===== src/rtl/mul4_share_arb_if.sv =====
// Requester and response channels of the shared 4x4 multiplier.
// The master side drives operands and resp_ready; the slave side is the arbiter.
interface mul4_share_arb_if #(
    parameter int NREQ = 2,
    parameter int IDW  = 1
);
    logic [NREQ-1:0]   req_valid;
    logic [NREQ-1:0]   req_ready;
    logic [4*NREQ-1:0] req_a;
    logic [4*NREQ-1:0] req_b;
    logic              resp_valid;
    logic              resp_ready;
    logic [7:0]        resp_p;
    logic [IDW-1:0]    resp_id;
    logic              busy;

    modport master (
        output req_valid, req_a, req_b, resp_ready,
        input  req_ready, resp_valid, resp_p, resp_id, busy
    );

    modport slave (
        input  req_valid, req_a, req_b, resp_ready,
        output req_ready, resp_valid, resp_p, resp_id, busy
    );
endinterface


===== src/rtl/mul4_share_arb.sv =====
// Round-robin arbiter sharing one combinational 4x4 array multiplier among NREQ requesters.
// The product comes back registered and tagged with the owner id, with backpressure.
module mul4_share_arb #(
    parameter int NREQ = 2,
    parameter int IDW  = 1
) (
    input  logic            clk,
    input  logic            rst_n,
    mul4_share_arb_if.slave bus
);
    typedef enum logic [1:0] {
        IDLE = 2'd0,
        CALC = 2'd1,
        RESP = 2'd2
    } state_t;

    state_t         state_q, state_d;
    logic [IDW-1:0] rr_ptr_q, rr_ptr_d;
    logic [IDW-1:0] id_q, id_d;
    logic [IDW-1:0] resp_id_q, resp_id_d;
    logic [3:0]     a_q, a_d;
    logic [3:0]     b_q, b_d;
    logic [7:0]     resp_p_q, resp_p_d;
    logic           resp_valid_q, resp_valid_d;

    logic           grant_found;
    logic [IDW-1:0] grant_idx;
    logic [IDW-1:0] scan;
    logic [7:0]     mul_p;

    // Array multiplier: shifted partial products accumulated row by row.
    logic [7:0] pp  [4];
    logic [7:0] acc [5];
    assign acc[0] = 8'd0;
    for (genvar gi = 0; gi < 4; gi++) begin : g_row
        assign pp[gi]      = b_q[gi] ? ({4'd0, a_q} << gi) : 8'd0;
        assign acc[gi + 1] = acc[gi] + pp[gi];
    end
    assign mul_p = acc[4];

    // First valid requester at or after rr_ptr, wrapping modulo NREQ.
    always_comb begin
        grant_found = 1'b0;
        grant_idx   = '0;
        scan        = rr_ptr_q;
        for (int k = 0; k < NREQ; k++) begin
            if (!grant_found && bus.req_valid[scan]) begin
                grant_found = 1'b1;
                grant_idx   = scan;
            end
            scan = (scan == IDW'(NREQ - 1)) ? '0 : scan + IDW'(1);
        end
    end

    always_ff @(posedge clk) begin
        if (!rst_n) begin
            state_q      <= IDLE;
            rr_ptr_q     <= '0;
            id_q         <= '0;
            a_q          <= 4'd0;
            b_q          <= 4'd0;
            resp_p_q     <= 8'd0;
            resp_id_q    <= '0;
            resp_valid_q <= 1'b0;
        end else begin
            state_q      <= state_d;
            rr_ptr_q     <= rr_ptr_d;
            id_q         <= id_d;
            a_q          <= a_d;
            b_q          <= b_d;
            resp_p_q     <= resp_p_d;
            resp_id_q    <= resp_id_d;
            resp_valid_q <= resp_valid_d;
        end
    end

    always_comb begin
        state_d = state_q;
        case (state_q)
            IDLE:    if (grant_found) state_d = CALC;
            CALC:    state_d = RESP;
            RESP:    if (bus.resp_ready) state_d = IDLE;
            default: state_d = IDLE;
        endcase
    end

    always_comb begin
        rr_ptr_d     = rr_ptr_q;
        id_d         = id_q;
        a_d          = a_q;
        b_d          = b_q;
        resp_p_d     = resp_p_q;
        resp_id_d    = resp_id_q;
        resp_valid_d = resp_valid_q;
        case (state_q)
            IDLE: begin
                resp_valid_d = 1'b0;
                if (grant_found) begin
                    a_d      = bus.req_a[{grant_idx, 2'b00} +: 4];
                    b_d      = bus.req_b[{grant_idx, 2'b00} +: 4];
                    id_d     = grant_idx;
                    rr_ptr_d = (grant_idx == IDW'(NREQ - 1)) ? '0 : grant_idx + IDW'(1);
                end
            end
            CALC: begin
                resp_p_d     = mul_p;
                resp_id_d    = id_q;
                resp_valid_d = 1'b1;
            end
            RESP: begin
                if (bus.resp_ready) resp_valid_d = 1'b0;
            end
            default: resp_valid_d = 1'b0;
        endcase
    end

    // The accept strobe is combinational, so it is also masked while reset is held.
    always_comb begin
        bus.req_ready = '0;
        if (rst_n && (state_q == IDLE) && grant_found) begin
            bus.req_ready = NREQ'(1) << grant_idx;
        end
        bus.busy       = (state_q != IDLE);
        bus.resp_valid = resp_valid_q;
        bus.resp_p     = resp_p_q;
        bus.resp_id    = resp_id_q;
    end
endmodule


===== src/flat_wrapper.sv =====
// flat-port wrapper written by rule: the top's interface ports become plain ports
module mul4_share_arb_flat 
#(
    parameter int NREQ = 2,
    parameter int IDW  = 1
)
  (clk, rst_n, bus_req_valid, bus_req_a, bus_req_b, bus_resp_ready, bus_req_ready, bus_resp_valid, bus_resp_p, bus_resp_id, bus_busy);
  mul4_share_arb_if #(.NREQ(NREQ), .IDW(IDW)) bus_i ();
  input  logic clk;
  input  logic rst_n;
  input wire logic [$bits(bus_i.req_valid)-1:0] bus_req_valid;
  input wire logic [$bits(bus_i.req_a)-1:0] bus_req_a;
  input wire logic [$bits(bus_i.req_b)-1:0] bus_req_b;
  input wire logic [$bits(bus_i.resp_ready)-1:0] bus_resp_ready;
  output wire logic [$bits(bus_i.req_ready)-1:0] bus_req_ready;
  output wire logic [$bits(bus_i.resp_valid)-1:0] bus_resp_valid;
  output wire logic [$bits(bus_i.resp_p)-1:0] bus_resp_p;
  output wire logic [$bits(bus_i.resp_id)-1:0] bus_resp_id;
  output wire logic [$bits(bus_i.busy)-1:0] bus_busy;
  assign bus_i.req_valid = bus_req_valid;
  assign bus_i.req_a = bus_req_a;
  assign bus_i.req_b = bus_req_b;
  assign bus_i.resp_ready = bus_resp_ready;
  assign bus_req_ready = bus_i.req_ready;
  assign bus_resp_valid = bus_i.resp_valid;
  assign bus_resp_p = bus_i.resp_p;
  assign bus_resp_id = bus_i.resp_id;
  assign bus_busy = bus_i.busy;
  mul4_share_arb #(.NREQ(NREQ), .IDW(IDW)) u_core (.clk(clk), .rst_n(rst_n), .bus(bus_i));
endmodule

===== config.mk =====
export PLATFORM = ihp-sg13g2
export DESIGN_NAME = mul4_share_arb_flat
export DESIGN_NICKNAME = d
export VERILOG_FILES = /design/src/rtl/mul4_share_arb_if.sv /design/src/rtl/mul4_share_arb.sv /design/src/flat_wrapper.sv
export SDC_FILE = /design/constraint.sdc
export NUM_CORES = 1
export LEC_CHECK = 0
export ABC_AREA = 1
export BUFFER_PORTS_ARGS = -buffer_cell sg13g2_buf_2
export CAP_MARGIN = 20
export CORE_MARGIN = 20
export CORE_UTILIZATION = 54
export DETAILED_ROUTE_END_ITERATION = 16
export MAX_ROUTING_LAYER = Metal4
export PLACE_DENSITY = 0.81
export SYNTH_ARGS = -nofsm -noshare
export SYNTH_HDL_FRONTEND = slang
export SYNTH_SLANG_ARGS = --single-unit

===== constraint.sdc =====
create_clock -name clk -period 1.5 [get_ports clk]
set_input_delay 0.3 -clock clk [delete_from_list [all_inputs] [get_ports clk]]
set_output_delay 0.3 -clock clk [all_outputs]
set_load 0.02 [all_outputs]

**Word level (Yosys, flattened, before mapping)**

Cells that the tools add are included.

- Flip-flop bits (word level): 22
- Input port bits: 21
- Output and inout bits: 13
- Word-level logic and storage cells: 50

- Add/subtract/negate cells: 5
- $lt $le $gt $ge: 2
- Eq/ne operators: 4
- Shifts and indexed selects: 3
- Multiplexer cells: 20
- Reduce and logical (&&, ||, !) cells: 8

Operators with widths:

| kind | number |
|---|---|
| 8-bit adder | 3 |
| 8-bit by 4-bit indexed part select with 4-bit output | 2 |
| 1-bit 2-to-1 mux | 11 |
| 7-bit 2-to-1 mux | 1 |
| 2-bit 2-to-1 mux | 3 |
| 6-bit 2-to-1 mux | 1 |
| 2-bit case mux with 3 select lines | 1 |
| 5-bit 2-to-1 mux | 1 |
| 1-bit by 2-bit < comparator with 1-bit output, second input constant | 2 |
| 4-bit 2-to-1 mux | 1 |
| 2-bit AND reduction | 2 |
| 1-bit logical AND | 3 |
| 1-bit adder, second input constant | 2 |
| 2-bit by 1-bit equality test with 1-bit output, second input constant | 1 |
| 2-bit equality test, second input constant | 1 |
| 2-bit logical NOT | 1 |
| 2-bit by 1-bit inequality test with 1-bit output, second input constant | 1 |
| 2-bit inequality test, second input constant | 1 |
| 1-bit case mux with 2 select lines | 1 |
| 2-bit nonzero test | 1 |
| 1-bit by 1-bit << shifter with 2-bit output, first input constant | 1 |
| 1-bit logical NOT | 1 |

**Logic depth before layout (Yosys ltp)**

Gate-level depths: netlist of run 1.

- Depth after elaboration: 8
- Mapped depth: 14
- Mapped depth without buffers: 14

**Worst setup path after synthesis of run 1**

OpenSTA, ideal clock, no wires.

- Path type: register to register
- From: register u_core.b_q[2]
- To: register u_core.resp_p_q[5], in the netlist u_core.bus.resp_p[5]
- Library setup time: 0.125 ns
- Arrival time: 1.063 ns
- Data required time: 1.375 ns
- Setup slack: 0.312 ns
- Cell stages (with the launch flop): 12
- Cells stage by stage: dfrbpq_1 -> nand2_2 -> xnor2_1 -> xnor2_1 -> xnor2_1 -> inv_2 -> xnor2_1 -> nand2_2 -> nand2_2 -> nand2_1 -> nand2_2 -> a21oi_2

- Word-level cells in the longest chain between the ends: 3

RTL lines:

| element | line | source |
|---|---|---|
| start, declared | mul4_share_arb.sv:22 | `logic [3:0] b_q, b_d;` |
| start signal, assigned | mul4_share_arb.sv:61 | `b_q <= 4'd0;` |
| start signal, assigned | mul4_share_arb.sv:70 | `b_q <= b_d;` |
| 6-bit 2-to-1 mux | mul4_share_arb.sv:36 | `assign pp[gi] = b_q[gi] ? ({4'd0, a_q} << gi) : 8'd0;` |
| 8-bit adder (2 in series) | mul4_share_arb.sv:37 | `assign acc[gi + 1] = acc[gi] + pp[gi];` |
| end signal, assigned | mul4_share_arb.sv:71 | `resp_p_q <= resp_p_d;` |
| end, declared | mul4_share_arb.sv:23 | `logic [7:0] resp_p_q, resp_p_d;` |

Every way passes these cells.
A chain may end at the register's enable or synchronous reset.

**Worst setup path in the final report of run 1**

- From: register u_core.b_q[2]
- To: register u_core.resp_p_q[6], in the netlist u_core.bus.resp_p[6]

The elaborated chain is that of the path after synthesis.

==> results of run 1 <==
==> cells in the mapped netlist <==
library cell | number | area (um^2)
dfrbpq_1 | 22 | 1080
and3_1 | 1 | 12.7
nand3_1 | 11 | 99.8
a21oi_1 | 14 | 127
nor2b_1 | 1 | 9.07
inv_2 | 3 | 21.8
xor2_1 | 3 | 43.5
nor2_2 | 4 | 43.5
nand2_1 | 30 | 218
a22oi_1 | 9 | 97.6
nor3_1 | 2 | 18.1
a21oi_2 | 2 | 29.0
o21ai_1 | 20 | 181
nor2_1 | 9 | 65.3
xnor2_1 | 9 | 131
nand2_2 | 6 | 65.3
inv_1 | 29 | 158
buf_1 | 2 | 14.5
tiehi | 1 | 7.26
==> power breakdown <==
group          internal (W)  switching, W
logic             0.0000734      0.000119
registers          0.000857     0.0000298
clock network     0.0000706      0.000119
==> how the worst max path moves through the flow <==
| stage | start | end | slack [ns] | cells past startpoint |
|---|---|---|---|---|
| 3_3_place_gp | u_core.b_q[2] | u_core.bus.resp_p[5] | 0.22 | 11 |
| 3_5_place_dp | u_core.b_q[2] | u_core.bus.resp_p[5] | 0.15 | 11 |
| 5_1_grt | u_core.b_q[2] | u_core.bus.resp_p[5] | -0.07 | 11 |
| 2_1_floorplan | u_core.b_q[2] | u_core.bus.resp_p[5] | 0.31 | 11 |
| 4_1_cts | u_core.state_q[0] | bus_req_ready[0] | 0.08 | 6 |
| 6_report | u_core.b_q[2] | u_core.bus.resp_p[6] | 0.11 | 11 |
==> final cells by class <==
| cell class | instances | area, um^2 | area share [%] |
|---|---|---|---|
| inverter | 32 | 180 | 6.03 |
| clock buffer | 5 | 45.4 | 1.52 |
| multi-input combinational | 121 | 1150 | 38.6 |
| sequential | 22 | 1080 | 36.2 |
| tie | 22 | 160 | 5.36 |
| clock inverter | 2 | 10.9 | 0.365 |
| timing repair buffer | 41 | 357 | 12.0 |
==> critical path, delay by kind of cell, from the launching register on <==
kind            cells  cell delay [ns]
xor+xnor            3             0.43
compound gates      1             0.05
simple gates        6             0.45
flops               1             0.25
buf+inv             1             0.10
==> timing repair <==
| action | CTS | global route |
|---|---|---|
| setup buffers | 1 | 2 |
| pin swaps | 0 | 2 |
| endpoints found under the setup margin | 1 | 2 |
| endpoints found under the hold margin | 0 | 0 |
| resized for setup | 0 | 2 |
==> registers in the layout (all words and copies together), names as in the netlist <==
signal	count
u_core.bus.resp_valid	1
u_core.rr_ptr_q	1
u_core.b_q	4
u_core.bus.resp_id	1
u_core.bus.resp_p	8
u_core.state_q	2
u_core.id_q	1
u_core.a_q	4
==> logic make-up (layout without fill, tap and decap cells) <==
kind of cell           count (synthesis)  after routing  share of synthesized area, %
AO/OA/AOI/OAI                         45             45                          18.0
AND/OR/NAND/NOR                       64             64                          22.0
buffers and inverters                 34             80                          8.02
flip-flops                            22             22                          44.5
other                                  1             22                         0.300
XOR/XNOR                              12             12                          7.20
==> metal layers <==
| metal | GRT usage [%] | up-vias |
|---|---|---|
| Metal5 | - | - |
| Metal4 | 0.131 | 0 |
| Metal3 | 9.08 | 26 |
| Metal2 | 16.8 | 576 |
| Metal1 | - | 704 |
==> per-stage QoR <==
| stage | total power (W) | cells | TNS, ns | hold WS (ns) | util, % |
|---|---|---|---|---|---|
| 2_1_floorplan | 0.00101 | 199 | 0 | 0.271 | - |
| 4_1_cts | 0.00127 | 243 | 0 | 0.261 | 69.0 |
| 3_5_place_dp | 0.00109 | 235 | 0 | 0.289 | 67.5 |
| 3_3_place_gp | 0.00108 | 235 | 0 | 0.278 | 67.5 |
| 5_1_grt | 0.00132 | 245 | -0.125 | 0.248 | 69.5 |
| 6_report | 0.00127 | 245 | 0 | 0.271 | 69.5 |
==> impl_results.md, run 1 <==
- Largest net degree at the start of global routing: 9
- Antenna violations before repair: 0
- DRT Pass-1 Iters: 4
- Die Area: around 11000 um^2
- Pre-CTS setup slack: roughly 0.15 ns
- Clock tree from TritonCTS: done
- Die X-Extent: 107 um
- Max Cap Viol: 0
- N_diodes: 0
- Min-Delay Endpoint: u_core.b_q[2]
- Max Root-Sink Buffers: 2
- Post-synthesis sequential area ratio: 44.5%
- Worst r2r src: u_core.b_q[2]
- Gpl congestion: 0.681
- Unique masters post-synth: 19
- Top Layer Used: Metal4
- Placed Area: between 2000 and 3000 um^2
- DP HPWL: 3890 um
- Gate Count Post-Synth: 178
- Worst hold path type: in2reg
- Final instance area: between 2000 and 3000 um^2
- Yosys warns: 1
- Filler instances: 206
- CP cell instances: nand2_2, xnor2_1, xnor2_1, xnor2_1, buf_1, nor2_2, nor2_2, nor3_1, nor2_2, nand2_1, a21oi_1
- DIE HEIGHT: around 110 um
- CTS clk-pin slew, worst paths: around 0.060 ns
- R2r setup slk: 0.11 ns
- Fmax: 0.718 GHz
- Vias in the first global route: about 1300
- Final hold violation count: 0
- Root Buffer: buf_2
- Initial core utilization: 56.5%
- Setup Skew: 0.00335 ns
- Crit path required time: 1.58 ns
- Via/cell ratio: ~5.3
- Commonest non-fill, non-tap cell in the layout: buf_2
- Leakage Power: 97.5 nW
- Critical path endpoint category: flop
- Sink Count: 22
- GR Util All Layers: 8.73%
- CTS Buf Count: 5
- DR WL/cell: 19.3 um
- Reg2Reg Capture Point: u_core.bus.resp_p[6]
- Final net count: 266
- Worst-path fanout max: 5
- Critical path's slowest cell: dfrbpq_1
- Worst Tran Pin Value: 0.289 ns
- Max-fanout violation count: 0
- Final WS setup: about 0.11 ns
- First-pass GRT wire length: 7740 um
- DRT Metal2 WL: 2630 um
- Area grow syn2layout: 23.1%
- Final Slew Violations: 0
- Clk Latency, worst-skew pair: 0.19 ns
- Slew margin rel.: between 80% and 90%
- Share of cells above drive strength 1: 22.4%
- Worst vdd ir: 5.65 mV
- Rows: 17
- Hold_sp: bus_req_b[2]
- Remaining DRCs: 0
- 1st-iter DRT viols: 61
- Register bit total from synthesis: 22
- Most frequent cells in the layout: 38 x buf_2, 31 x inv_1, 30 x nand2_1, 22 x dfrbpq_1, 22 x tiehi
- WL final: 4720 um
- Metal4 routed WL: ~130 um
- Well Taps: 0
- CORE AREA: 4290 um^2
- Antenna-violating nets left: 0
- Syn Std Cell Area: 2420 um^2
- DR WL Metal3: 1960 um
- Ports: 34
- Power per cell area: 426 nW/um^2
- IO Port Bufs: 33
- Final period util: 92.8%
- CTS H-tree depth: 2
- Slowest stage delay, CP: 0.25 ns
- Congestion Overflow GR: 0
- Crit path DAT: 1.47 ns
- Outcome: finished clean
- Hold path cells: 3
- Hold_buf cts: 0
- Critical path class: reg2reg
- Final min period: 1.39 ns
- Worst-case reg-to-reg path depth: 11
- Synthesized area per cell: 13.6 um^2
- Total number of vias: 1306
- Startpoint Class: flop
- Setup-failing EPs final: 0
(Power assumes the default switching activity.)
==> run 2, diff against run 1 <==
- CORE_ASPECT_RATIO: default -> 1.1
- CORE_MARGIN: 20 -> 17
==> impl_results.md, run 2 (synthesis results as in run 1) <==
- Sw Share: 21.3% (was 21.1%)
- Metal3 GRT Util: 9.10% (was 9.08%)
- Clk Latency, worst-skew pair: 0.20 ns (was 0.19 ns)
- Max Root-Sink Buffers: 2 (unchanged)
- DP HPWL: 3540 um (was 3890 um)
- Outcome: finished clean (unchanged)
- Most used routing layer in global routing: Metal2 (unchanged)
- Sequential cell area: 1080 um^2 (about the same)
- Max Cap Viol: 0 (unchanged)
- Net Switching: 0.000271 W (was 0.000268 W)
- Via/cell ratio: 4.91 (was 5.33)
- Hold_buf cts: 0 (unchanged)
- Power Internal: 0.00100 W (about the same)
- Well Taps: 0 (unchanged)
- Crit path DAT: 1.07 ns (was 1.47 ns)
- CORE AREA: 4310 um^2 (was 4290 um^2)
- IO Port Bufs: 33 (unchanged)
- CTS H-tree depth: 2 (unchanged)
- Die Area: 10200 um^2 (was 11400 um^2)
- DR WL/cell: 17.2 um (was 19.3 um)
- Final Slew Violations: 0 (unchanged)
- First-pass GRT wire length: 6930 um (was 7740 um)
- Clock tree from TritonCTS: done (unchanged)
- Vias in the first global route: 1222 (was 1345)
- Root Buffer: buf_2 (unchanged)
- Comb power frac: 15.0% (was 15.2%)
- DIE HEIGHT: 104 um (was 107 um)
- 1st-iter DRT viols: 105 (was 61)
- Slew margin rel.: 88.6% (was 88.5%)
- Seq pwr share: 69.6% (was 69.9%)
- Most frequent cells in the layout: 38 x buf_2, 31 x inv_1, 30 x nand2_1, 22 x tiehi, 21 x dfrbpq_1 (was 38 x buf_2, 31 x inv_1, 30 x nand2_1, 22 x dfrbpq_1, 22 x tiehi)
- Antenna violations before repair: 0 (unchanged)
- Leakage Power: 93.4 nW (was 97.5 nW)
- Crit path required time: 1.20 ns (was 1.58 ns)
- Footprint of the multi-input gates: 1140 um^2 (was 1150 um^2)
- CTS clk-pin slew, worst paths: 0.07 ns (was 0.06 ns)
- Worst hold path type: in2reg (unchanged)
- Power per cell area: 426 nW/um^2 (about the same)
- Rows: 18 (was 17)
- N_diodes: 0 (unchanged)
- Startpoint Class: flop (unchanged)
- Area grow syn2layout: 23.6% (was 23.1%)
- Antenna-violating nets left: 0 (unchanged)
- Critical path endpoint category: output pin (was flop)
- Share of cells above drive strength 1: 22.3% (was 22.4%)
- Initial core utilization: 56.1% (was 56.5%)
- Final net count: 268 (was 266)
- WL final: 4250 um (was 4720 um)
- Commonest non-fill, non-tap cell in the layout: buf_2 (unchanged)
- GR Util All Layers: 8.60% (was 8.73%)
- Congestion Overflow GR: 0 (unchanged)
- Ports: 34 (unchanged)
- GR Util Metal2: 16.5% (was 16.8%)
- Setup-failing EPs final: 0 (unchanged)
- Max-fanout violation count: 0 (unchanged)
- Grt Metal4 use: 0% (was 0.131%)
- CTS Buf Count: 5 (unchanged)
- Worst vdd ir: 7.35 mV (was 5.65 mV)
- Worst-path fanout max: 4 (was 5)
- Clock share of power: 15.4% (was 14.9%)
- Critical path class: reg2out (was reg2reg)
- Final min period: 1.37 ns (was 1.39 ns)
- Sink Count: 22 (unchanged)
- Filler instances: 228 (was 206)
- Setup Skew: 0.0130 ns (was 0.00335 ns)
- Power, Total: 0.00127 W (about the same)
- Max reg flops: 8 (unchanged)
- Final hold violation count: 0 (unchanged)
- Fmax: 0.731 GHz (was 0.718 GHz)
- Core Util, Final: 69.4% (was 69.5%)
- Total number of vias: 1213 (was 1306)
- Remaining DRCs: 0 (unchanged)
- Worst Tran Pin Value: 0.286 ns (was 0.289 ns)
- Final period util: 91.2% (was 92.8%)
- Gpl congestion: 0.639 (was 0.681)
- Die X-Extent: 97.8 um (was 107 um)
- DRT Pass-1 Iters: 4 (unchanged)
- Largest net degree at the start of global routing: 9 (unchanged)
[run 2: cell types whose count changed in the layout (fill, tap and decap cells not counted)]
cell      delta
nor2_1       +1
nor2_2       -1
dfrbpq_1     -1
buf_1        +2
dfrbpq_2     +1
[run 2: area by class of cell]
cell class	count	area share [%]
clock buffer	5	1.52
clock inverter	2	0.364
inverter	32	6.00
multi-input combinational	121	38.3
sequential	22	36.1
tie	22	5.34
timing repair buffer	43	12.4
[run 2: stage by stage]
step                      worst slack (ns)  hold slack [ns]  std cells  instance area, um^2  setup TNS [ns]
after global placement               0.200            0.278        236                 2900               0
after global routing               -0.0369            0.261        247                 2990         -0.0369
after CTS                            0.101            0.261        243                 2960               0
after detailed placement             0.188            0.280        236                 2900               0
after floorplan                      0.312            0.271        199                 2570               0
final                                0.132            0.266        247                 2990               0
[run 2: power groups by stage]
stage,combinational [W],sequential [W],clock (W)
after floorplan,0.000108,0.000905,0
after CTS,0.000186,0.000886,0.000201
final,0.000191,0.000887,0.000196
after global placement,0.000183,0.000900,0
after global routing,0.000216,0.000891,0.000223
after detailed placement,0.000185,0.000901,0
[run 2: metal layers]
layer   part of all wire [%]  wire, um
Metal2                    57      2420
Metal3                    40      1710
Metal4                   2.6       109
Metal5                     0         0
[run 2: final timing paths]
path                          from                     to  slack [ns]  cells past startpoint
min reg2reg  u_core.bus.resp_valid  u_core.bus.resp_valid        0.29                      2
min                   bus_req_b[7]          u_core.b_q[3]        0.27                      3
max reg2reg          u_core.a_q[2]   u_core.bus.resp_p[5]        0.16                     11
max              u_core.state_q[0]       bus_req_ready[0]        0.13                      6
[run 2: timing repair]
| action | CTS | global route |
|---|---|---|
| resized for setup | 0 | 2 |
| setup buffers | 0 | 4 |
| endpoints found under the setup margin | 0 | 2 |
[run 2: critical path, stage by stage (launching register included)]
cell and delay [ns]:
dfrbpq_1 0.20, nor2_1 0.10, o21ai_1 0.13, nor2_1 0.14, nand2_1 0.10, inv_1 0.08
buf_2 0.12
==> run 3, diff against run 2 <==
- CTS_BUF_LIST: default -> sg13g2_buf_16
- GPL_TIMING_DRIVEN: default -> 0
- clock period: 1.5 -> 1.4 ns (I/O delays scaled with it)
==> impl_results.md, run 3 (synthesis results as in run 1) <==
- IO Port Bufs: 33 (unchanged)
- Commonest non-fill, non-tap cell in the layout: buf_2 (unchanged)
- Final Slew Violations: 0 (unchanged)
- Worst vdd ir: 7.12 mV (was 7.35 mV)
- CP bufs+invs: 0 (was 2)
- Initial core utilization: 56.1% (unchanged)
- First-pass GRT wire length: 7510 um (was 6930 um)
- Ports: 34 (unchanged)
- DR WL/cell: 18.5 um (was 17.2 um)
- GR Util All Layers: 9.40% (was 8.60%)
- Inst Count DP: 234 (was 236)
- Max Root-Sink Buffers: 2 (unchanged)
- Final instance area: 3180 um^2 (was 2990 um^2)
- Share of cells above drive strength 1: 25.7% (was 22.3%)
- Clock tree from TritonCTS: done (unchanged)
- Final period util: 93.0%
- Final min period: 1.30 ns
- DRT Pass-1 Iters: 4 (unchanged)
- Max-fanout violation count: 0 (unchanged)
- Via/cell ratio: 5.14 (was 4.91)
- DIE HEIGHT: 104 um (unchanged)
- Startpoint Class: flop (unchanged)
- CORE AREA: 4310 um^2 (unchanged)
- Final hold violation count: 0 (unchanged)
- CTS Buf Count: 5 (unchanged)
- WL final: 4540 um (was 4250 um)
- Clk Latency, worst-skew pair: 0.13 ns (was 0.20 ns)
- Congestion Overflow GR: 0 (unchanged)
- N_diodes: 0 (unchanged)
- Power per cell area: 595 nW/um^2 (was 426 nW/um^2)
- Max reg flops: 8 (unchanged)
- Die X-Extent: 97.8 um (unchanged)
- Worst hold path type: reg2reg (was in2reg)
- Leakage Power: 86.4 nW (was 93.4 nW)
- Rows: 18 (unchanged)
- Antenna violations before repair: 0 (unchanged)
- CP most frequent cell: xnor2_1 (was nor2_1)
- Critical path endpoint category: flop (was output pin)
- Non-filler cells, final: 245 (was 247)
- Total number of vias: 1259 (was 1213)
- Placed Area: 2890 um^2 (was 2900 um^2)
- Antenna-violating nets left: 0 (unchanged)
- Root Buffer: buf_16 (was buf_2)
- Die Area: 10200 um^2 (unchanged)
- 1st-iter DRT viols: 81 (was 105)
- Remaining DRCs: 0 (unchanged)
- Final net count: 266 (was 268)
- Critical path class: reg2reg (was reg2out)
- CTS H-tree depth: 2 (unchanged)
- Crit path DAT: 1.31 ns (was 1.07 ns)
- DP HPWL: 3550 um (was 3540 um)
- Worst-path fanout max: 5 (was 4)
- CP cell instances: nand2_1, xnor2_1, nor2_1, a21oi_1, xnor2_1, xor2_1, nand3_1, nand2_2, a21oi_2 (was nor2_1, o21ai_1, nor2_1, nand2_1, inv_1, buf_2)
- Well Taps: 0 (unchanged)
- Slowest stage delay, CP: 0.23 ns (was 0.20 ns)
- Critical path's slowest cell: dfrbpq_1 (unchanged)
- Worst Tran Pin Value: 0.261 ns (was 0.286 ns)
- Vias in the first global route: 1274 (was 1222)
- Sink Count: 22 (unchanged)
- Setup-failing EPs final: 0 (unchanged)
- Crit path required time: 1.41 ns (was 1.20 ns)
- RSZ-0062 raised after global routing: true
- Outcome: finished clean (unchanged)
- Fmax: 0.768 GHz
- Top Family by Delay on Critical Path: XOR/XNOR gates (was simple AND/OR/NAND/NOR gates)
- Power, Total: 0.00189 W (was 0.00127 W)
- Most frequent cells in the layout: 33 x buf_2, 31 x inv_1, 27 x nand2_1, 22 x tiehi, 20 x o21ai_1 (was 38 x buf_2, 31 x inv_1, 30 x nand2_1, 22 x tiehi, 21 x dfrbpq_1)
- Core Util, Final: 73.8% (was 69.4%)
- Largest net degree at the start of global routing: 9 (unchanged)
- Hold_buf cts: 0 (unchanged)
- Slew margin rel.: 89.6% (was 88.6%)
- Setup TNS: 0 ns (unchanged)
- Setup Skew: 0.00263 ns (was 0.0130 ns)
- Max Cap Viol: 0 (unchanged)
- CTS clk-pin slew, worst paths: 0.02 ns (was 0.07 ns)
- Gpl congestion: 0.653 (was 0.639)
- Area grow syn2layout: 31.4% (was 23.6%)
## run 3: metrics by stage
| step | setup WS [ns] | hold slack (ns) |
|---|---|---|
| 6_report | 0.0981 | 0.289 |
| 5_1_grt | -0.0442 | 0.314 |
| 4_1_cts | 0.0206 | 0.292 |
| 3_5_place_dp | 0.0141 | 0.289 |
| 3_3_place_gp | -0.00325 | 0.279 |
| 2_1_floorplan | 0.212 | 0.271 |
## run 3: final timing paths
check,slack (ns),start,to,cells after the start
worst min-delay path,0.29,u_core.id_q,u_core.bus.resp_id,2
worst min register to register,0.29,u_core.id_q,u_core.bus.resp_id,2
worst max-delay path,0.1,u_core.b_q[3],u_core.bus.resp_p[5],9
worst max register to register,0.1,u_core.b_q[3],u_core.bus.resp_p[5],9
## run 3: what timing repair did
action,in CTS,in global routing
setup endpoints to repair,1,5
setup buffers,1,3
cloned,0,0
hold endpoints to repair,0,0
pin swaps,0,5
gates resized for setup,1,9
## run 3: cell type report
| cell class | count | area, um^2 |
|---|---|---|
| Buffer | 2 | 14.5 |
| Clock buffer | 5 | 227 |
| Clock inverter | 2 | 10.9 |
| Fill cell | 227 | 1130 |
| Inverter | 32 | 180 |
| Multi-Input combinational cell | 121 | 1160 |
| Sequential cell | 22 | 1090 |
| Tie cell | 22 | 160 |
| Timing Repair Buffer | 39 | 343 |
## run 3: worst register-to-register path, stage delays in order (launching register included)
cell      delay, ns
dfrbpq_1       0.23
nand2_1        0.09
xnor2_1        0.13
nor2_1         0.06
a21oi_1        0.10
xnor2_1        0.17
xor2_1         0.17
nand3_1        0.12
nand2_2        0.06
a21oi_2        0.06
## run 3: report_power, final
part	internal, W	switching (W)
logic	0.0000782	0.000126
registers	0.000932	0.0000342
clock network	0.000524	0.000197
total	0.00153	0.000357
## run 3: layer usage
metal   routed length [um]  share of wire (%)  vias to the layer above  global-route usage (%)
Metal1                   -                  -                      707                       -
Metal2                2670                 59                      529                    18.6
Metal3                1750                 39                       23                    9.58
Metal5                   0                  0                        -                       -
Metal4                 116                2.6                        0                       0
